==> src/rtl/fb_scan_ctrl_pkg.sv <==
// fb_scan_pkg: shared definitions for the framebuffer scan sequencer.
//   scan_state_t  - sequencer states (IDLE / SHIFT / LATCH / DWELL)
//   LATCH_CYCLES  - cycles spent in LATCH (clock tail, then latch strobe)
//   DWELL_W       - width of the output-enable dwell counter
package fb_scan_pkg;

    typedef enum logic [1:0] {
        ST_IDLE,
        ST_SHIFT,
        ST_LATCH,
        ST_DWELL
    } scan_state_t;

    localparam int LATCH_CYCLES = 2;
    localparam int DWELL_W      = 16;

endpackage

==> src/rtl/fb_scan_ctrl_if.sv <==
// fb_scan_ctrl_if: framebuffer display-port and buffer-swap handshake bundle.
//   display          - buffer select toward the framebuffer
//   row, col         - framebuffer read address
//   red, green, blue - read data, valid one cycle after row/col
//   swap_req         - writer's level request for a buffer swap
//   swap_ack         - one-cycle pulse when the swap is performed
// Modports: master = scan sequencer, slave = framebuffer/writer side.
interface fb_scan_ctrl_if;

    logic       display;
    logic [2:0] row;
    logic [5:0] col;
    logic [7:0] red;
    logic [7:0] green;
    logic [7:0] blue;
    logic       swap_req;
    logic       swap_ack;

    modport master (
        output display, row, col, swap_ack,
        input  red, green, blue, swap_req
    );

    modport slave (
        input  display, row, col, swap_ack,
        output red, green, blue, swap_req
    );

endinterface

==> src/rtl/fb_scan_ctrl_dwell_timer.sv <==
// fb_dwell_timer: loadable down-counter timing the output-enable dwell.
//   clk, reset - clock, asynchronous active-high reset
//   load_i     - start a dwell of BASE_DWELL << plane_i cycles
//   plane_i    - bit-plane index selecting the dwell length
//   done_o     - one-cycle pulse in the final cycle of the dwell
module fb_dwell_timer
    import fb_scan_pkg::*;
#(
    parameter int BASE_DWELL = 16,
    parameter int PLANE_W    = 1
) (
    input  logic               clk,
    input  logic               reset,
    input  logic               load_i,
    input  logic [PLANE_W-1:0] plane_i,
    output logic               done_o
);

    logic [DWELL_W-1:0] dwell_len;
    logic [DWELL_W-1:0] cnt_q, cnt_d;
    logic               armed_q, armed_d;

    assign dwell_len = DWELL_W'(BASE_DWELL) << plane_i;

    // Loaded with length-1 so that done lands in the last dwell cycle.
    always_comb begin
        cnt_d   = cnt_q;
        armed_d = armed_q;
        if (load_i) begin
            cnt_d   = dwell_len - DWELL_W'(1);
            armed_d = 1'b1;
        end else if (armed_q) begin
            if (cnt_q == '0) armed_d = 1'b0;
            else             cnt_d   = cnt_q - DWELL_W'(1);
        end
    end

    always_ff @(posedge clk or posedge reset) begin
        if (reset) begin
            cnt_q   <= '0;
            armed_q <= 1'b0;
        end else begin
            cnt_q   <= cnt_d;
            armed_q <= armed_d;
        end
    end

    assign done_o = armed_q && (cnt_q == '0);

endmodule

==> src/rtl/fb_scan_ctrl.sv <==
// fb_scan_ctrl: scan sequencer for the double-buffered LED framebuffer.
// Walks the display read port row by row, serialises pixels to a HUB-style
// panel (shift / latch / output-enable dwell) and owns the display buffer
// select, swapping only in IDLE or at a frame boundary.
// Ports:
//   clk, reset    - clock (also framebuffer dispclk), async active-high reset
//   enable        - scanning allowed; sampled at frame boundaries and in IDLE
//   fb            - fb_scan_ctrl_if.master: read port + swap handshake
//   panel_r/g/b   - serial pixel data
//   panel_clk     - panel shift clock
//   panel_lat     - panel latch strobe
//   panel_oe_n    - panel output enable, active low
//   panel_row     - row address driven to the panel
//   frame_start   - one-cycle pulse at the start of each frame
// Build option: FB_SCAN_BCM_EN enables binary-coded modulation over PLANES
// planes (dwell BASE_DWELL << plane, data bit = plane); otherwise a single
// plane using colour bit 7 with dwell BASE_DWELL.
module fb_scan_ctrl
    import fb_scan_pkg::*;
#(
    parameter int COLS       = 64,
    parameter int ROWS       = 8,
    parameter int PLANES     = 8,
    parameter int BASE_DWELL = 16
) (
    input  logic          clk,
    input  logic          reset,
    input  logic          enable,
    fb_scan_ctrl_if.master fb,
    output logic          panel_r,
    output logic          panel_g,
    output logic          panel_b,
    output logic          panel_clk,
    output logic          panel_lat,
    output logic          panel_oe_n,
    output logic [2:0]    panel_row,
    output logic          frame_start
);

    localparam int CW = (COLS > 1) ? $clog2(COLS) : 1;
    localparam int RW = (ROWS > 1) ? $clog2(ROWS) : 1;
    localparam int LW = $clog2(LATCH_CYCLES);

    localparam logic [CW-1:0] LAST_COL     = CW'(COLS - 1);
    localparam logic [RW-1:0] LAST_ROW     = RW'(ROWS - 1);
    localparam logic [LW-1:0] LATCH_STROBE = LW'(LATCH_CYCLES - 2);
    localparam logic [LW-1:0] LATCH_LAST   = LW'(LATCH_CYCLES - 1);

`ifdef FB_SCAN_BCM_EN
    localparam int PW = (PLANES > 1) ? $clog2(PLANES) : 1;
    localparam logic [PW-1:0] LAST_PLANE = PW'(PLANES - 1);
`else
    localparam int PW = 1;
    localparam int unused_planes = PLANES;
`endif

    scan_state_t   state_q;
    logic [CW-1:0] col_q;
    logic [RW-1:0] row_q;
    logic          phase_q;
    logic [LW-1:0] latch_q;
    logic          display_q;
    logic          swap_ack_q;
    logic          frame_start_q;
    logic [2:0]    panel_rgb_q;
    logic          panel_clk_q;
    logic          panel_lat_q;
    logic          panel_oe_n_q;
    logic [2:0]    panel_row_q;

    logic [2:0]    pix_bits;
    logic          last_plane;
    logic [PW-1:0] timer_plane;
    logic          timer_load;
    logic          dwell_done;
    logic          swap_go;
    logic          unused_colour;

`ifdef FB_SCAN_BCM_EN
    logic [PW-1:0] plane_q;

    assign pix_bits    = {fb.red[plane_q], fb.green[plane_q], fb.blue[plane_q]};
    assign last_plane  = (plane_q == LAST_PLANE);
    assign timer_plane = plane_q;
`else
    assign pix_bits    = {fb.red[7], fb.green[7], fb.blue[7]};
    assign last_plane  = 1'b1;
    assign timer_plane = '0;
`endif

    assign unused_colour = ^{fb.red, fb.green, fb.blue};

    // The writer may still hold swap_req during the ack cycle; ignore it there.
    assign swap_go    = fb.swap_req && !swap_ack_q;
    assign timer_load = (state_q == ST_LATCH) && (latch_q == LATCH_LAST);

    fb_dwell_timer #(
        .BASE_DWELL (BASE_DWELL),
        .PLANE_W    (PW)
    ) u_dwell (
        .clk     (clk),
        .reset   (reset),
        .load_i  (timer_load),
        .plane_i (timer_plane),
        .done_o  (dwell_done)
    );

    always_ff @(posedge clk or posedge reset) begin
        if (reset) begin
            state_q       <= ST_IDLE;
            col_q         <= '0;
            row_q         <= '0;
            phase_q       <= 1'b0;
            latch_q       <= '0;
            display_q     <= 1'b0;
            swap_ack_q    <= 1'b0;
            frame_start_q <= 1'b0;
            panel_rgb_q   <= '0;
            panel_clk_q   <= 1'b0;
            panel_lat_q   <= 1'b0;
            panel_oe_n_q  <= 1'b1;
            panel_row_q   <= '0;
`ifdef FB_SCAN_BCM_EN
            plane_q       <= '0;
`endif
        end else begin
            swap_ack_q    <= 1'b0;
            frame_start_q <= 1'b0;
            panel_clk_q   <= 1'b0;
            panel_lat_q   <= 1'b0;
            unique case (state_q)
                ST_IDLE: begin
                    if (swap_go) begin
                        display_q  <= ~display_q;
                        swap_ack_q <= 1'b1;
                    end else if (enable) begin
                        frame_start_q <= 1'b1;
                        state_q       <= ST_SHIFT;
                    end
                end
                ST_SHIFT: begin
                    // Second half of each pixel: capture data and raise the
                    // shift clock for the following cycle.
                    phase_q <= ~phase_q;
                    if (phase_q) begin
                        panel_clk_q <= 1'b1;
                        panel_rgb_q <= pix_bits;
                        if (col_q == LAST_COL) begin
                            col_q   <= '0;
                            state_q <= ST_LATCH;
                        end else begin
                            col_q <= col_q + CW'(1);
                        end
                    end
                end
                ST_LATCH: begin
                    if (latch_q == LATCH_STROBE) begin
                        panel_lat_q <= 1'b1;
                        panel_row_q <= 3'(row_q);
                    end
                    if (latch_q == LATCH_LAST) begin
                        latch_q      <= '0;
                        panel_oe_n_q <= 1'b0;
                        state_q      <= ST_DWELL;
                    end else begin
                        latch_q <= latch_q + LW'(1);
                    end
                end
                ST_DWELL: begin
                    if (dwell_done) begin
                        panel_oe_n_q <= 1'b1;
                        state_q      <= ST_SHIFT;
`ifdef FB_SCAN_BCM_EN
                        plane_q <= last_plane ? '0 : plane_q + PW'(1);
`endif
                        if (last_plane) begin
                            if (row_q != LAST_ROW) begin
                                row_q <= row_q + RW'(1);
                            end else begin
                                // End of frame: swap and restart may coincide.
                                row_q <= '0;
                                if (swap_go) begin
                                    display_q  <= ~display_q;
                                    swap_ack_q <= 1'b1;
                                end
                                if (enable) frame_start_q <= 1'b1;
                                else        state_q       <= ST_IDLE;
                            end
                        end
                    end
                end
                default: state_q <= ST_IDLE;
            endcase
        end
    end

    assign fb.display  = display_q;
    assign fb.row      = 3'(row_q);
    assign fb.col      = 6'(col_q);
    assign fb.swap_ack = swap_ack_q;

    assign panel_r     = panel_rgb_q[2];
    assign panel_g     = panel_rgb_q[1];
    assign panel_b     = panel_rgb_q[0];
    assign panel_clk   = panel_clk_q;
    assign panel_lat   = panel_lat_q;
    assign panel_oe_n  = panel_oe_n_q;
    assign panel_row   = panel_row_q;
    assign frame_start = frame_start_q;

endmodule

==> src/flat_wrapper.sv <==
// flat-port wrapper written by rule: the top's interface ports become plain ports
module fb_scan_ctrl_flat import fb_scan_pkg::*;
#(
    parameter int COLS       = 64,
    parameter int ROWS       = 8,
    parameter int PLANES     = 8,
    parameter int BASE_DWELL = 16
)
  (clk, reset, enable, panel_r, panel_g, panel_b, panel_clk, panel_lat, panel_oe_n, panel_row, frame_start, fb_display, fb_row, fb_col, fb_swap_ack, fb_red, fb_green, fb_blue, fb_swap_req);
  fb_scan_ctrl_if fb_i ();
  input  logic clk;
  input  logic reset;
  input  logic enable;
  output logic panel_r;
  output logic panel_g;
  output logic panel_b;
  output logic panel_clk;
  output logic panel_lat;
  output logic panel_oe_n;
  output logic [2:0] panel_row;
  output logic frame_start;
  output wire logic [$bits(fb_i.display)-1:0] fb_display;
  output wire logic [$bits(fb_i.row)-1:0] fb_row;
  output wire logic [$bits(fb_i.col)-1:0] fb_col;
  output wire logic [$bits(fb_i.swap_ack)-1:0] fb_swap_ack;
  input wire logic [$bits(fb_i.red)-1:0] fb_red;
  input wire logic [$bits(fb_i.green)-1:0] fb_green;
  input wire logic [$bits(fb_i.blue)-1:0] fb_blue;
  input wire logic [$bits(fb_i.swap_req)-1:0] fb_swap_req;
  assign fb_display = fb_i.display;
  assign fb_row = fb_i.row;
  assign fb_col = fb_i.col;
  assign fb_swap_ack = fb_i.swap_ack;
  assign fb_i.red = fb_red;
  assign fb_i.green = fb_green;
  assign fb_i.blue = fb_blue;
  assign fb_i.swap_req = fb_swap_req;
  fb_scan_ctrl #(.COLS(COLS), .ROWS(ROWS), .PLANES(PLANES), .BASE_DWELL(BASE_DWELL)) u_core (.clk(clk), .reset(reset), .enable(enable), .fb(fb_i), .panel_r(panel_r), .panel_g(panel_g), .panel_b(panel_b), .panel_clk(panel_clk), .panel_lat(panel_lat), .panel_oe_n(panel_oe_n), .panel_row(panel_row), .frame_start(frame_start));
endmodule
==> config.mk <==
export PLATFORM = asap7
export DESIGN_NAME = fb_scan_ctrl_flat
export DESIGN_NICKNAME = d
export VERILOG_FILES = /design/src/rtl/fb_scan_ctrl_pkg.sv /design/src/rtl/fb_scan_ctrl_if.sv /design/src/rtl/fb_scan_ctrl_dwell_timer.sv /design/src/rtl/fb_scan_ctrl.sv /design/src/flat_wrapper.sv
export SDC_FILE = /design/constraint.sdc
export NUM_CORES = 1
export LEC_CHECK = 0
export ABC_AREA = 1
export BUFFER_PORTS_ARGS = -buffer_cell BUFx3_ASAP7_75t_R
export CAP_MARGIN = 20
export CORE_UTILIZATION = 60
export CORNER = TC
export DETAILED_ROUTE_END_ITERATION = 10
export PLACE_DENSITY_LB_ADDON = 0.12
export SLEW_MARGIN = 5
export SYNTH_ARGS = -nofsm -noshare
export SYNTH_HDL_FRONTEND = slang
export SYNTH_SLANG_ARGS = --single-unit
==> constraint.sdc <==
# times in ps, capacitances in fF
create_clock -name clk -period 802 [get_ports clk]
set_input_delay 160.4 -clock clk [delete_from_list [all_inputs] [get_ports clk]]
set_output_delay 160.4 -clock clk [all_outputs]
set_load 2 [all_outputs]
==> asap7_excerpts/config.mk <==
# From asap7/config.mk (excerpt)
# The design's config.mk overrides what is set with ?=.
export DONT_USE_CELLS          = *x1p*_ASAP7* *xp*_ASAP7*
export DONT_USE_CELLS          += SDF* ICG*
export IO_PLACER_H             ?= M4
export IO_PLACER_V             ?= M5
export PLACE_DENSITY ?= 0.60
export MIN_ROUTING_LAYER       ?= M2
export MIN_CLK_ROUTING_LAYER   ?= M4
export MAX_ROUTING_LAYER       ?= M7
==> asap7_excerpts/tech.lef <==
# From asap7/lef/asap7_tech_1x_201209.lef (excerpt)
LAYER M1
  TYPE ROUTING ;
  DIRECTION VERTICAL ;
  PITCH 0.036 ;
  WIDTH 0.018 ;
END M1
LAYER M2
  TYPE ROUTING ;
  DIRECTION HORIZONTAL ;
  WIDTH 0.018 ;
  PITCH 0.045 0.036 ;
END M2
LAYER M3
  TYPE ROUTING ;
  DIRECTION VERTICAL ;
  PITCH 0.036 ;
  WIDTH 0.018 ;
END M3
LAYER M4
  TYPE ROUTING ;
  DIRECTION HORIZONTAL ;
  PITCH 0.048 ;
  WIDTH 0.024 ;
END M4
LAYER M5
  TYPE ROUTING ;
  DIRECTION VERTICAL ;
  PITCH 0.048 ;
  WIDTH 0.024 ;
END M5
LAYER M6
  TYPE ROUTING ;
  DIRECTION HORIZONTAL ;
  PITCH 0.064 ;
  WIDTH 0.032 ;
END M6
LAYER M7
  TYPE ROUTING ;
  DIRECTION VERTICAL ;
  PITCH 0.064 ;
  WIDTH 0.032 ;
  TYPE ROUTING ;
  DIRECTION VERTICAL ;
END M7
# From asap7/lef/asap7sc7p5t_28_R_1x_220121a.lef (excerpt)
SITE asap7sc7p5t
  CLASS CORE ;
  SIZE 0.054 BY 0.270 ;
END asap7sc7p5t
==> asap7_excerpts/setRC.tcl <==
# From asap7/setRC.tcl (excerpt)
# Resistance in kohm and capacitance in fF, per um of wire. Final timing uses extracted values instead.
set_layer_rc -layer M2 -resistance 4.62311E-02 -capacitance 1.84542E-01
set_layer_rc -layer M3 -resistance 3.63251E-02 -capacitance 1.53955E-01
set_layer_rc -layer M4 -resistance 2.03083E-02 -capacitance 1.89434E-01
set_layer_rc -layer M5 -resistance 1.93005E-02 -capacitance 1.71593E-01
set_layer_rc -layer M6 -resistance 1.18619E-02 -capacitance 1.76146E-01
set_layer_rc -layer M7 -resistance 1.25311E-02 -capacitance 1.47030E-01
set_wire_rc -signal -resistance 3.23151E-02 -capacitance 1.73323E-01
set_wire_rc -clock -resistance 5.13971E-02 -capacitance 1.44549E-01
==> asap7_excerpts/cells.lib <==
/* Excerpt of the cell library that the flow read, with its values unchanged. Cells: for some kinds
   of gate, the type with the most instances after synthesis of the first run. It also covers part
   of the worst setup path after synthesis of the first run. Some of that path's arcs have their
   delay table, with only the index points near the path's slews and loads. The other tables are
   samples, cut to their first index points. All files have the units and conditions of the first.
   Other cells, attributes and tables are omitted. */
/* asap7/lib/NLDM/asap7sc7p5t_AO_RVT_TT_nldm_211120.lib.gz */
library (asap7sc7p5t_AO_RVT_TT_nldm_211120) {
  delay_model : table_lookup;
  capacitive_load_unit (1,ff);
  leakage_power_unit : "1pW";
  time_unit : "1ps";
  voltage_unit : "1V";
  nom_temperature : 25;
  nom_voltage : 0.7;
  operating_conditions (PVT_0P7V_25C) {
    process : 1;
    temperature : 25;
    voltage : 0.7;
  }
  lu_table_template (delay_template_7x7_x1) {
    variable_1 : input_net_transition;
    variable_2 : total_output_net_capacitance;
  }
  cell (AOI21x1_ASAP7_75t_R) {
    area : 0.11664;
    pin (Y) {
      direction : output;
      function : "(!A1 * !B) + (!A2 * !B)";
      timing () {
        related_pin : "A2";
        timing_sense : negative_unate;
        timing_type : combinational;
        cell_rise (delay_template_7x7_x1) {
          index_1 ("5, 10");
          index_2 ("0.36, 0.72");
          values ( \
            "8.81627, 10.2534", \
            "10.205, 11.6247" \
          );
        }
      }
    }
    pin (A1) {
      direction : input;
      capacitance : 1.11252;
    }
    pin (A2) {
      direction : input;
      capacitance : 0.963289;
    }
    pin (B) {
      direction : input;
      capacitance : 1.13437;
    }
  }
}
/* asap7/lib/NLDM/asap7sc7p5t_INVBUF_RVT_TT_nldm_220122.lib.gz */
library (asap7sc7p5t_INVBUF_RVT_TT_nldm_211120) {
  lu_table_template (delay_template_7x7_x1) {
    variable_1 : input_net_transition;
    variable_2 : total_output_net_capacitance;
  }
  cell (INVx1_ASAP7_75t_R) {
    area : 0.04374;
    leakage_power () {
      value : 51.1588;
    }
    pin (Y) {
      direction : output;
      function : "!A";
      timing () {
        related_pin : "A";
        timing_sense : negative_unate;
        timing_type : combinational;
        cell_rise (delay_template_7x7_x1) {
          index_1 ("5, 10");
          index_2 ("1.44, 2.88, 5.76");
          values ( \
            "9.84125, 15.5755, 26.9756", \
            "11.6159, 17.3129, 28.738" \
          );
        }
      }
    }
    pin (A) {
      direction : input;
      capacitance : 0.619928;
    }
  }
}
/* asap7/lib/NLDM/asap7sc7p5t_OA_RVT_TT_nldm_211120.lib.gz */
library (asap7sc7p5t_OA_RVT_TT_nldm_211120) {
  lu_table_template (delay_template_7x7_x1) {
    variable_1 : input_net_transition;
    variable_2 : total_output_net_capacitance;
  }
  cell (OA21x2_ASAP7_75t_R) {
    area : 0.10206;
    pin (Y) {
      direction : output;
      function : "(A1 * B) + (A2 * B)";
      timing () {
        related_pin : "A2";
        timing_sense : positive_unate;
        timing_type : combinational;
        cell_fall (delay_template_7x7_x1) {
          index_1 ("10, 20");
          index_2 ("1.44, 2.88");
          values ( \
            "25.1128, 28.5773", \
            "28.2634, 31.7266" \
          );
        }
      }
    }
    pin (A1) {
      direction : input;
      capacitance : 0.554684;
    }
    pin (A2) {
      direction : input;
      capacitance : 0.584891;
    }
    pin (B) {
      direction : input;
      capacitance : 0.572654;
    }
  }
}
/* asap7/lib/NLDM/asap7sc7p5t_SEQ_RVT_TT_nldm_220123.lib */
library (asap7sc7p5t_SEQ_RVT_TT_nldm_220123) {
  power_lut_template (passive_power_template_7x1) {
    variable_1 : input_transition_time;
  }
  cell (DFFASRHQNx1_ASAP7_75t_R) {
    area : 0.37908;
    leakage_power () {
      value : 288.555;
    }
    pin (QN) {
      direction : output;
      function : "IQN";
    }
    pin (CLK) {
      direction : input;
      capacitance : 0.462899;
      internal_power () {
        when : "(!D * !RESETN * !SETN * !QN)";
        rise_power (passive_power_template_7x1) {
          index_1 ("5, 10, 20");
          values ( \
            "0.267014, 0.264108, 0.259228" \
          );
        }
      }
    }
    pin (D) {
      direction : input;
      capacitance : 0.561679;
    }
    pin (RESETN) {
      direction : input;
      capacitance : 0.73979;
    }
    pin (SETN) {
      direction : input;
      capacitance : 1.07945;
    }
    ff (IQN,IQNN) {
      clear : "!SETN";
      clocked_on : "CLK";
      next_state : "!D";
      preset : "!RESETN";
    }
  }
}
/* asap7/lib/NLDM/asap7sc7p5t_SIMPLE_RVT_TT_nldm_211120.lib.gz */
library (asap7sc7p5t_SIMPLE_RVT_TT_nldm_211120) {
  lu_table_template (delay_template_7x7_x1) {
    variable_1 : input_net_transition;
    variable_2 : total_output_net_capacitance;
  }
  power_lut_template (power_template_7x7_x1) {
    variable_1 : input_transition_time;
    variable_2 : total_output_net_capacitance;
  }
  cell (NAND2x1_ASAP7_75t_R) {
    area : 0.08748;
    leakage_power () {
      value : 91.2355;
    }
    pin (Y) {
      direction : output;
      function : "(!A) + (!B)";
    }
    pin (A) {
      direction : input;
      capacitance : 0.990183;
    }
    pin (B) {
      direction : input;
      capacitance : 0.990331;
    }
  }
  cell (NOR2x1_ASAP7_75t_R) {
    area : 0.08748;
    leakage_power () {
      value : 82.0628;
    }
    pin (Y) {
      direction : output;
      function : "(!A * !B)";
      timing () {
        related_pin : "B";
        timing_sense : negative_unate;
        timing_type : combinational;
        cell_fall (delay_template_7x7_x1) {
          index_1 ("20, 40");
          index_2 ("0.72, 1.44");
          values ( \
            "11.6821, 14.8341", \
            "15.2783, 19.5744" \
          );
        }
      }
      internal_power () {
        related_pin : "B";
        rise_power (power_template_7x7_x1) {
          index_1 ("5, 10");
          index_2 ("0.72, 1.44");
          values ( \
            "0.228081, 0.232551", \
            "0.22085, 0.227728" \
          );
        }
      }
    }
    pin (A) {
      direction : input;
      capacitance : 1.00136;
    }
    pin (B) {
      direction : input;
      capacitance : 1.01718;
    }
  }
}
# Word-level counts from Yosys, hierarchy flattened
# Index checks and enable logic that the tools add are counted.
# W data, S select, Z words.
dict set report totals {
  ff_bits 42
  in_bits 28
  out_inout_bits 21
  elab_cells 89
}
dict set report classes {
  n_addsub 4
  n_eq_ne 13
  n_mux 38
  n_bitwise 3
  reduce_logical 16
}
# cell count
set ops {}
lappend ops {{$mux W16} 3}
lappend ops {{$mux W1} 21}
lappend ops {{$logic_not A16 Y1} 1}
lappend ops {{$sub A16 B1 Y16 const B} 1}
lappend ops {{$mux W2} 7}
lappend ops {{$ne A2 B1 Y1 const B} 5}
lappend ops {{$pmux W1 S2} 4}
lappend ops {{$pmux W2 S4} 1}
lappend ops {{$reduce_and A2 Y1} 4}
lappend ops {{$add A6 B1 Y6 const B} 1}
lappend ops {{$eq A6 B6 Y1 const B} 1}
lappend ops {{$mux W6} 1}
lappend ops {{$ne A2 B2 Y1 const B} 3}
lappend ops {{$reduce_and A3 Y1} 2}
lappend ops {{$reduce_and A6 Y1} 1}
lappend ops {{$reduce_bool A2 Y1} 3}
lappend ops {{$eq A2 B2 Y1 const B} 2}
lappend ops {{$add A3 B1 Y3 const B} 1}
lappend ops {{$logic_and A1 B1 Y1} 3}
lappend ops {{$mux W3} 1}
lappend ops {{$ne A3 B3 Y1 const B} 1}
lappend ops {{$not A1 Y1} 3}
lappend ops {{$eq A2 B1 Y1 const B} 1}
lappend ops {{$logic_not A2 Y1} 1}
lappend ops {{2 further kinds} 2}

# Longest topological paths before layout
# Gate-level depths: netlist of the first run.
dict set report logic_depth {
  ltp_word 6
  depth_mapped 9
  mapped_depth_nobuf 9
}

# Hierarchy
# Synthesis of the first run repeated with hierarchy kept, for this count alone.
dict set report hier_totals {
  hier_cells 291
  hier_area_um2 39.206
}
# module n_inst cells_per_inst area_per_inst_um2 seq_area_each_um2
set by_module_without_submodules {}
lappend by_module_without_submodules {fb_dwell_timer 1 155 19.683 6.444}
lappend by_module_without_submodules {fb_scan_ctrl 1 136 19.523 9.477}

# Worst setup path after synthesis of the first run
# OpenSTA, ideal clock, no wires.
dict set report synth_timing {
  path_type {input -> register}
  start {in fb_swap_req}
  end {reg u_core.state_q[0]}
  setup_ps 23.3
  arrival_ps 283.6
  required_ps 778.7
  slack_ps 495.1
  path_stages 7
  path_buffers 0
  cell_sequence {AND2x2 -> NOR2x1 -> OA21x2 -> INVx1 -> NOR2x1 -> AND2x2 -> AOI21x1}
}
dict set report synth_via {
  elab_chain_cells 3
}
# item line_no
set synth_rtl {}
lappend synth_rtl {{from (decl)} flat_wrapper.sv:29} ;# input wire logic [$bits(fb_i.swap_req)-1:0] fb_swap_req;
lappend synth_rtl {{$logic_and A1 B1 Y1} fb_scan_ctrl.sv:94} ;# assign swap_go = fb.swap_req && !swap_ack_q;
lappend synth_rtl {{$ne A2 B2 Y1 (no line)} --}
lappend synth_rtl {{$reduce_and A6 Y1 (no line)} --}
lappend synth_rtl {{to (signal assigned)} fb_scan_ctrl.sv:110} ;# state_q <= ST_IDLE;
lappend synth_rtl {{to (signal assigned)} fb_scan_ctrl.sv:138} ;# state_q <= ST_SHIFT;
lappend synth_rtl {{to (signal assigned)} fb_scan_ctrl.sv:150} ;# state_q <= ST_LATCH;
lappend synth_rtl {{to (decl)} fb_scan_ctrl.sv:57} ;# scan_state_t state_q;
# Every way passes these cells.
# A chain may end at the register's enable or synchronous reset.

# Worst setup path in the final report of the first run
dict set report layout_timing {
  start {reg u_core.row_q[0], in the netlist u_core.fb.row[0]}
  end {out fb_row[0]}
}
# item line_no
set layout_rtl {}
lappend layout_rtl {{from (decl)} fb_scan_ctrl.sv:59} ;# logic [RW-1:0] row_q;
lappend layout_rtl {{from (signal assigned)} fb_scan_ctrl.sv:178} ;# row_q <= row_q + RW'(1);
lappend layout_rtl {{to (decl)} flat_wrapper.sv:23} ;# output wire logic [$bits(fb_i.row)-1:0] fb_row;
# No word-level cell between the ends.

# Cells and area after synthesis of the first run, for the excerpt's cell types
# cell count area_um2
set synth_cell_usage {}
lappend synth_cell_usage {DFFASRHQNx1 42 15.921}
lappend synth_cell_usage {INVx1 41 1.793}
lappend synth_cell_usage {NOR2x1 22 1.925}
lappend synth_cell_usage {NAND2x1 21 1.837}
lappend synth_cell_usage {AOI21x1 8 0.933}
lappend synth_cell_usage {OA21x2 3 0.306}
lappend synth_cell_usage {{types not in the excerpt (20)} 96 10.993}
lappend synth_cell_usage {total 233 33.709}

# Worst setup path after synthesis of the first run, arc by arc
# OpenSTA, ideal clock, no wires.
dict set report synth_launch {
  path_type {input -> register}
  port_arrival_ps 160.4
}
# cell arc edges in_slew_ps fanout load_cap_fF cell_delay_ps
set synth_arcs {}
lappend synth_arcs {AND2x2 {A to Y} {rise to rise} 0.0 4 3.96 24.4}
lappend synth_arcs {NOR2x1 {B to Y} {rise to fall} 22.7 1 0.58 11.5}
lappend synth_arcs {OA21x2 {A2 to Y} {fall to fall} 11.0 1 0.62 23.4}
lappend synth_arcs {INVx1 {A to Y} {fall to rise} 8.6 2 2.10 13.7}
lappend synth_arcs {NOR2x1 {A to Y} {rise to fall} 20.9 2 1.52 16.9}
lappend synth_arcs {AND2x2 {B to Y} {fall to fall} 18.0 1 0.96 22.6}
lappend synth_arcs {AOI21x1 {A2 to Y} {fall to rise} 8.5 1 0.56 10.6}
dict set report synth_capture {
  arrival_ps 283.6
  required_ps 778.7
  slack_ps 495.1
}

==> flow_summary_export.csv, run 1 <==
group,metric,value,unit
run_status,run_status,"finished, final reports clean",
critical_path,timing.critical_path.fanout_max,5,
place,hpwl,371,um
sta,worst_slack_setup_final,455,ps
place,place.gp.congestion,0.552,
detailed_routing,antenna_left,0,
clock_tree,clkSlewWorstSetupHoldPaths,35,ps
sta,setup_violations,0,
detailed_routing,first_pass_iters,3,
sta,timing.slew.headroom,56.5,%
power,power-per-cell-area,1810,mW/mm^2
detailed_routing,viasPerCell,5.76,
sta,final-max-slew-violation-count,0,
critical_path,endpoint,"fb_row[0]",
critical_path,cpMaxStageDelayCell,"DFFASRHQNx1_ASAP7_75t_R",
finish,layout_cell_share_with_drive_strength_beyond_1,25.9,%
critical_path,required,642,ps
sta,post-route-period-util,43.3,%
finish,area_growth,17.7,%
critical_path,r2r_end,"u_core.u_dwell.cnt_q[8]$_DFFE_PP0P_",
detailed_routing,wl,493,um
die,die_footprint,90.2,um^2
synth,synth_top_area_cell,"DFFASRHQNx1_ASAP7_75t_R",
clock_tree,cts_buffers,5,
synth,cell_types_with_the_largest_area_share_after_synthesis,"DFFASRHQNx1_ASAP7_75t_R (47%), XOR2x2_ASAP7_75t_R (6.2%), NOR2x1_ASAP7_75t_R (5.7%)",
worst_hold_path,hold_path.class,"reg2reg",
place,dp_worst_setup_slack,471,ps
clock_tree,clock_sinks,42,
finish,antenna_cells,0,
global_route,grt_pass1_wl,855,um
global_route,grt.overflow.total,0,
synth,synth_area_per_cell,0.145,um^2
clock_tree,ctsRootBufferMaster,"BUFx2_ASAP7_75t_R",
global_route,grt_max_degree,43,
critical_path,max_stage_delay,83,ps
sta,setup_clock_skew_after_layout,5.14,ps
finish,postLayoutCellArea,39.7,um^2
finish,sequential_cell_area,15.9,um^2
critical_path,critical_path.cell_chain,"INVx1 -> BUFx3",
finish,fin_cells,359,
synth,synth_warnings,1,
clock_tree,cts_tree,"done",
synth,dominantRegCellSynth,"DFFASRHQNx1_ASAP7_75t_R",
detailed_routing,drt_first_iter_violations,48,
sta,hold_viol,0,
sta,achievable-frequency,2880,MHz
sta,layout_min_cycle_time,347,ps
global_route,first_global_vias,1966,
power,total_leakage_power,0.0347,uW
detailed_routing,vias,2067,
clock_tree,clk-insertion-delay-late,53,ps
critical_path,critical_path.startpoint_type,"register",
synth,async_reset_ff_share,100,%
detailed_routing,detail_route.wl_per_cell,1.37,um
die,num_rows,27,
synth,synthCells,233,
finish,nNetsFinal,334,
place,placed_cell_area,39.1,um^2
clock_tree,postCtsSetupBuffers,0,
clock_tree,postCtsResizedCells,0,
sta,tightest_slew,139,ps
clock_tree,cts-hold-fix-buffers,0,
critical_path,worstReg2RegStart,"u_core.state_q[0]$_DFFE_PP0P_",
finish,nFillCells,290,
synth,synth.top_cell.area_share,47.2,%
critical_path,path_type_of_the_worst_setup_path,"reg2out",
critical_path,setup.worst_path.start,"u_core.fb.row[0]$_DFFE_PP0P_",
clock_tree,cts_max_path_buffers,2,
detailed_routing,route.detailed.drc,0,
critical_path,cp.buffers_inverters,2,
sta,rsz0062_at_grt,"no",
place,post_place_cells,353,
synth,ys_types,26,
sta,totalNegativeSetupSlack,0,ps
die,floorplan.initialDensity,62.1,%
critical_path,worst-r2r-cell-count,6,
die,fp.dieW,9.50,um
global_route,grt.total_usage,7.38,%
critical_path,path_delay_family,"flip-flops",
synth,postSynthRegisterBits,42,
place,buffer_ports.inserted,27,
critical_path,cp_num_cells,2,
power,vdd_ir_drop_max,707,uV
synth,synth_seq_area_share,47.2,%
finish,multi_input_gate_area_in_the_final_layout,15.3,um^2
critical_path,reg2reg_slack,464,ps
critical_path,cp_data_arrival_time,187,ps
clock_tree,ctsHtreeMaxLevel,2,
flow_run,cap_violations,0,
critical_path,worst_setup_path_end_kind,"primary output",
synth,mappedNetlistArea,33.7,um^2
die,floorplan.core_area,54.3,um^2
die,floorplan.io_pins,49,
die,chip_height,9.50,um
stage by stage:
step	utilization [%]	power, uW	hold WS [ps]
2_1_floorplan	-	43.1	58.7
3_3_place_gp	72.1	44.6	60.8
3_5_place_dp	72.1	44.6	62.2
4_1_cts	73.1	72.5	60.3
5_1_grt	73.1	74.4	61.6
6_report	73.1	72.0	60.4
layout by cell type, fill, tap and decap left out, types with 2 or more instances in the layout:
cell type                netlist  layout
NAND2x1_ASAP7_75t_R           21      21
OA21x2_ASAP7_75t_R             3       3
OAI21x1_ASAP7_75t_R           15      15
XNOR2x2_ASAP7_75t_R            2       2
AOI21x1_ASAP7_75t_R            8       8
AO21x1_ASAP7_75t_R            13      13
NOR2x2_ASAP7_75t_R             6       6
OR3x1_ASAP7_75t_R             15      15
NAND2x2_ASAP7_75t_R            6       6
XOR2x2_ASAP7_75t_R            13      13
AND3x1_ASAP7_75t_R             4       4
INVx1_ASAP7_75t_R             41      41
AND2x2_ASAP7_75t_R             7       7
NOR2x1_ASAP7_75t_R            22      22
DFFASRHQNx1_ASAP7_75t_R       42      42
BUFx2_ASAP7_75t_R              0       5
INVx2_ASAP7_75t_R              4       4
TIEHIx1_ASAP7_75t_R            1      42
BUFx3_ASAP7_75t_R              1      28
report_power, final:
group	switching (uW)	internal (uW)	leakage, uW
Sequential	0.166	38.5	0.00662
Combinational	3.32	1.25	0.0275
Clock	18.1	10.6	0.000580
logic make-up after synthesis:
logic type / count (synthesis) / synth area share, %
other: 1 / 0.130
AOI/OAI and AO/OA: 40 / 12.5
and+or+nand+nor: 86 / 25.6
buffers and inverters: 49 / 7.40
DFF: 42 / 47.2
xor gates and xnor gates: 15 / 7.14
metal layers:
layer / routed length (um) / share of wire [%] / GRT usage [%]
M2: 204 / 41 / 16.8
M3: 234 / 47 / 14.4
M4: 41 / 8.3 / 2.62
M5: 12 / 2.4 / 2.30
M6: 0 / 0 / 0
M7: 0 / 0 / 0
how the worst min path moves through the flow:
stage / endpoint / cells after the start / start
6_report: u_core.u_dwell.cnt_q[5]$_DFFE_PP0P_ / 1 / u_core.u_dwell.cnt_q[5]$_DFFE_PP0P_
3_5_place_dp: u_core.u_dwell.cnt_q[5]$_DFFE_PP0P_ / 1 / u_core.u_dwell.cnt_q[5]$_DFFE_PP0P_
3_3_place_gp: u_core.u_dwell.cnt_q[5]$_DFFE_PP0P_ / 1 / u_core.u_dwell.cnt_q[5]$_DFFE_PP0P_
4_1_cts: u_core.u_dwell.cnt_q[5]$_DFFE_PP0P_ / 1 / u_core.u_dwell.cnt_q[5]$_DFFE_PP0P_
5_1_grt: u_core.u_dwell.cnt_q[5]$_DFFE_PP0P_ / 1 / u_core.u_dwell.cnt_q[5]$_DFFE_PP0P_
2_1_floorplan: u_core.u_dwell.cnt_q[5]$_DFFE_PP0P_ / 1 / u_core.u_dwell.cnt_q[5]$_DFFE_PP0P_
cell type report:
class | count | area share, %
repair buffers | 28 | 6.17
clock buffers | 6 | 1.36
inverters | 46 | 5.33
multi-input cells | 141 | 38.4
flip-flops and latches | 42 | 40.1
well taps | 54 | 3.97
tie cells | 42 | 4.63
flip-flops by register name (all words and copies together), names as in the netlist, 2 cells and up:
signal	cells
u_core.state_q	2
u_core.panel_row	3
u_core.fb.col	6
u_core.fb.row	3
u_core.u_dwell.cnt_q	16
u_core.panel_rgb_q	3
cells in the mapped netlist, types with 2 or more instances:
master,count
AOI21x1_ASAP7_75t_R,8
OAI21x1_ASAP7_75t_R,15
XOR2x2_ASAP7_75t_R,13
OR3x1_ASAP7_75t_R,15
AND2x2_ASAP7_75t_R,7
INVx1_ASAP7_75t_R,41
NAND2x1_ASAP7_75t_R,21
AO21x1_ASAP7_75t_R,13
NOR2x1_ASAP7_75t_R,22
AND3x1_ASAP7_75t_R,4
BUFx6f_ASAP7_75t_R,2
NAND2x2_ASAP7_75t_R,6
INVx2_ASAP7_75t_R,4
DFFASRHQNx1_ASAP7_75t_R,42
XNOR2x2_ASAP7_75t_R,2
NOR2x2_ASAP7_75t_R,6
OA21x2_ASAP7_75t_R,3
worst reg2reg max path, delay by kind of cell (launching register included):
kind            cells  stage delay [ps]
buf+inv             2               71
simple gates        3              147
compound gates      1               13
flops               1               86
Power figures use the tool's default switching activity.
==> run 2: changes to the inputs <==
Settings changed: ABC_AREA 1 to 0, CORE_UTILIZATION 60 to 56.
Clock period 802 ps to 320 ps, I/O delays scaled along.
==> run 2 against run 1 <==
Against the previous run:
- global-route usage shrank 0.20 points
- clock skew grew 0.52 ps
- hold slack lost 42 ps
- critical endpoint is now u_core.u_dwell.cnt_q[3]$_DFFE_PP0P_
- die area grew 3.7%
- register-to-register slack lost 440 ps
- clock-buffer cell count is the same
- power grew to 2.6 times the previous value
- combinational power grew to 2.7 times the previous value
- highest routed layer unchanged
- cell area shrank 1.5%
- synthesized cell count shrank 3.0%
==> flow_summary_export.csv, run 2 <==
group,metric,value,unit
run_status,run_status,"finished, final reports clean",
die,floorplan.core_area,57.6,um^2
synth,async_reset_ff_share,100,%
synth,synth_compound_gate_area_share,13.8,%
detailed_routing,detail_route.wl_per_cell,1.42,um
die,num_rows,28,
synth,synth.top_cell.area_share,48.3,%
detailed_routing,antenna_left,0,
critical_path,path_type_of_the_worst_setup_path,"reg2reg",
synth,synth_warnings,1,
finish,largest_register_ffs,16,
detailed_routing,wl,507,um
detailed_routing,vias,2152,
sta,post-route-period-util,92.0,%
sta,timing.slew.headroom,70.4,%
power,comb_power_share,6.8,%
synth,synthCells,226,
synth,mappedNetlistArea,33.0,um^2
power,seqPwrFrac,50.0,%
clock_tree,postCtsSetupBuffers,0,
sta,hold_viol,0,
global_route,first_global_vias,2006,
die,chip_height,9.67,um
detailed_routing,viasPerCell,6.04,
sta,layout_min_cycle_time,294,ps
critical_path,cp_data_arrival_time,332,ps
place,buffer_ports.inserted,27,
detailed_routing,drt_first_iter_violations,31,
synth,synthTopCellsByCount,"DFFASRHQNx1_ASAP7_75t_R (42), INVx1_ASAP7_75t_R (41), OA21x2_ASAP7_75t_R (16)",
critical_path,reg2reg_slack,26,ps
critical_path,required,358,ps
sta,totalNegativeSetupSlack,0,ps
critical_path,max_stage_delay,78,ps
sta,worst_hold_slack,18.4,ps
die,die_footprint,93.5,um^2
place,place.gp.congestion,0.507,
synth,synth_area_per_cell,0.146,um^2
sta,achievable-frequency,3400,MHz
flow_run,cap_violations,0,
power,sw_frac_of_total,32.2,%
die,floorplan.io_pins,49,
global_route,grt.total_usage,7.18,%
synth,synth_top_area_cell,"DFFASRHQNx1_ASAP7_75t_R",
power,power-per-cell-area,4720,mW/mm^2
die,fp.dieW,9.67,um
power,cell_internal_pwr,125,uW
place,hpwl,393,um
critical_path,worst_setup_path_end_kind,"register",
critical_path,timing.critical_path.fanout_max,13,
clock_tree,cts_max_path_buffers,2,
finish,layout_cell_share_with_drive_strength_beyond_1,30.0,%
finish,max_flop_register,"u_core.u_dwell.cnt_q",
finish,nFillCells,326,
synth,yosys.area_share.xor_xnor,4.42,%
sta,setup_violations,0,
worst_hold_path,hold_path_startpoint,"enable",
sta,rsz0062_at_grt,"no",
sta,final-max-slew-violation-count,0,
finish,area_growth,18.6,%
synth,synth_simple_gate_area_share,24.2,%
finish,final_cell_mix,"DFFASRHQNx1_ASAP7_75t_R (42), TIEHIx1_ASAP7_75t_R (42), INVx1_ASAP7_75t_R (41)",
clock_tree,cts_buffers,5,
clock_tree,clk-insertion-delay-late,55,ps
finish,multi_input_gate_area_in_the_final_layout,14.0,um^2
clock_tree,ctsRootBufferMaster,"BUFx2_ASAP7_75t_R",
synth,synth_seq_area_share,48.3,%
critical_path,worstReg2RegStart,"u_core.u_dwell.cnt_q[8]$_DFFE_PP0P_",
synth,cell_types_with_the_largest_area_share_after_synthesis,"DFFASRHQNx1_ASAP7_75t_R (48%), INVx1_ASAP7_75t_R (5.4%), OA21x2_ASAP7_75t_R (5.0%)",
critical_path,setup.worst_path.start,"u_core.u_dwell.cnt_q[8]$_DFFE_PP0P_",
worst_hold_path,hold_path.class,"in2reg",
detailed_routing,first_pass_iters,3,
global_route,grt_pass1_wl,856,um
clock_tree,ctsHtreeMaxLevel,2,
global_route,grt_max_degree,19,
synth,dominantRegCellSynth,"DFFASRHQNx1_ASAP7_75t_R",
sta,tightest_slew,94.8,ps
detailed_routing,route.detailed.drc,0,
finish,antenna_cells,0,
synth,postSynthRegisterBits,42,
finish,sequential_cell_area,15.9,um^2
synth,ys_types,36,
power,total_leakage_power,0.0330,uW
critical_path,cpMaxStageDelayCell,"DFFASRHQNx1_ASAP7_75t_R",
sta,setup_clock_skew_after_layout,5.66,ps
critical_path,critical_path.cell_chain,"AND4x1 -> AND4x2 -> OR4x1 -> AO221x2",
clock_tree,clkSlewWorstSetupHoldPaths,39,ps
power,clkPwrFrac,43.2,%
synth,synth_adder_area_share,0,%
die,floorplan.initialDensity,57.2,%
power,netSwitchingPower,59.4,uW
global_route,grt.overflow.total,0,
clock_tree,cts-hold-fix-buffers,0,
power,vdd_ir_drop_max,1870,uV
clock_tree,postCtsResizedCells,0,
clock_tree,clock_sinks,42,
finish,nNetsFinal,327,
synth,synth_comb_area_leader,"simple AND/OR/NAND/NOR gates",
synth,yosysMostFrequentCell,"DFFASRHQNx1_ASAP7_75t_R",
critical_path,critical_path.startpoint_type,"register",
clock_tree,cts_tree,"done",
run 2: cell count changes after synthesis, sizes merged, moves of 7 or more:
cell / previous run / this run
XNOR2: 2 / 9
XOR2: 13 / 0
OA21: 3 / 16
BUF: 3 / 11
AND3: 4 / 13
NOR2: 28 / 6
OAI21: 15 / 8
NAND2: 27 / 13
run 2: kinds of logic after synthesis:
logic type      after synthesis
compound gates               41
other cells                   1
buf+inv                      53
flops                        42
xor+xnor                      9
simple gates                 80
run 2: worst paths after layout:
path | end | cells past startpoint
hold reg to reg | u_core.fb.display$_DFFE_PP0P_ | 1
hold / removal | u_core.frame_start$_DFF_PP0_ | 2
setup reg to reg | u_core.u_dwell.cnt_q[3]$_DFFE_PP0P_ | 4
max in group asynchronous | u_core.u_dwell.cnt_q[8]$_DFFE_PP0P_ | 3
min in group asynchronous | u_core.u_dwell.cnt_q[13]$_DFFE_PP0P_ | 2
setup / recovery | u_core.u_dwell.cnt_q[3]$_DFFE_PP0P_ | 4
run 2: worst max-delay path, delay by kind of cell (launching register included):
kind / cells / cell delay [ps]
DFF: 1 / 78
and+or+nand+nor: 3 / 168
AOI/OAI and AO/OA: 1 / 27
run 2: cell type report:
class / instances / area share, %
clock inverters: 2 / 0.373
tie cells: 42 / 4.70
multi-input cells: 130 / 35.8
inverters: 42 / 4.74
repair buffers: 36 / 8.06
flip-flops and latches: 42 / 40.7
clock buffers: 6 / 1.38
well taps: 56 / 4.18
run 2: metrics by stage:
stage / instances / util [%] / area, um^2 / total power, uW / worst slack, ps
final: 356 / 67.9 / 39.1 / 185 / 25.5
after global routing: 356 / 67.9 / 39.1 / 190 / 21.0
after CTS: 356 / 67.9 / 39.1 / 186 / 30.3
after detailed placement: 348 / 66.7 / 38.4 / 108 / 36.9
after global placement: 348 / 66.7 / 38.4 / 108 / 38.9
after floorplan: 267 / - / 34.7 / 104 / 58.0
run 2: layer usage:
metal	up-vias	global-route usage, %	wire (um)
M1	849	-	-
M2	1177	16.0	182
M3	103	14.7	260
M4	23	2.49	48
M5	0	1.94	15
M6	0	0	0
M7	-	0	0
run 2: power by group through the flow:
stage	registers, uW	logic (uW)	clock network (uW)
2_1_floorplan	95.8	8.47	0
3_3_place_gp	95.8	12.4	0
3_5_place_dp	95.8	12.5	0
4_1_cts	92.2	12.5	81.5
5_1_grt	92.2	13.7	84.4
6_report	92.3	12.5	79.7
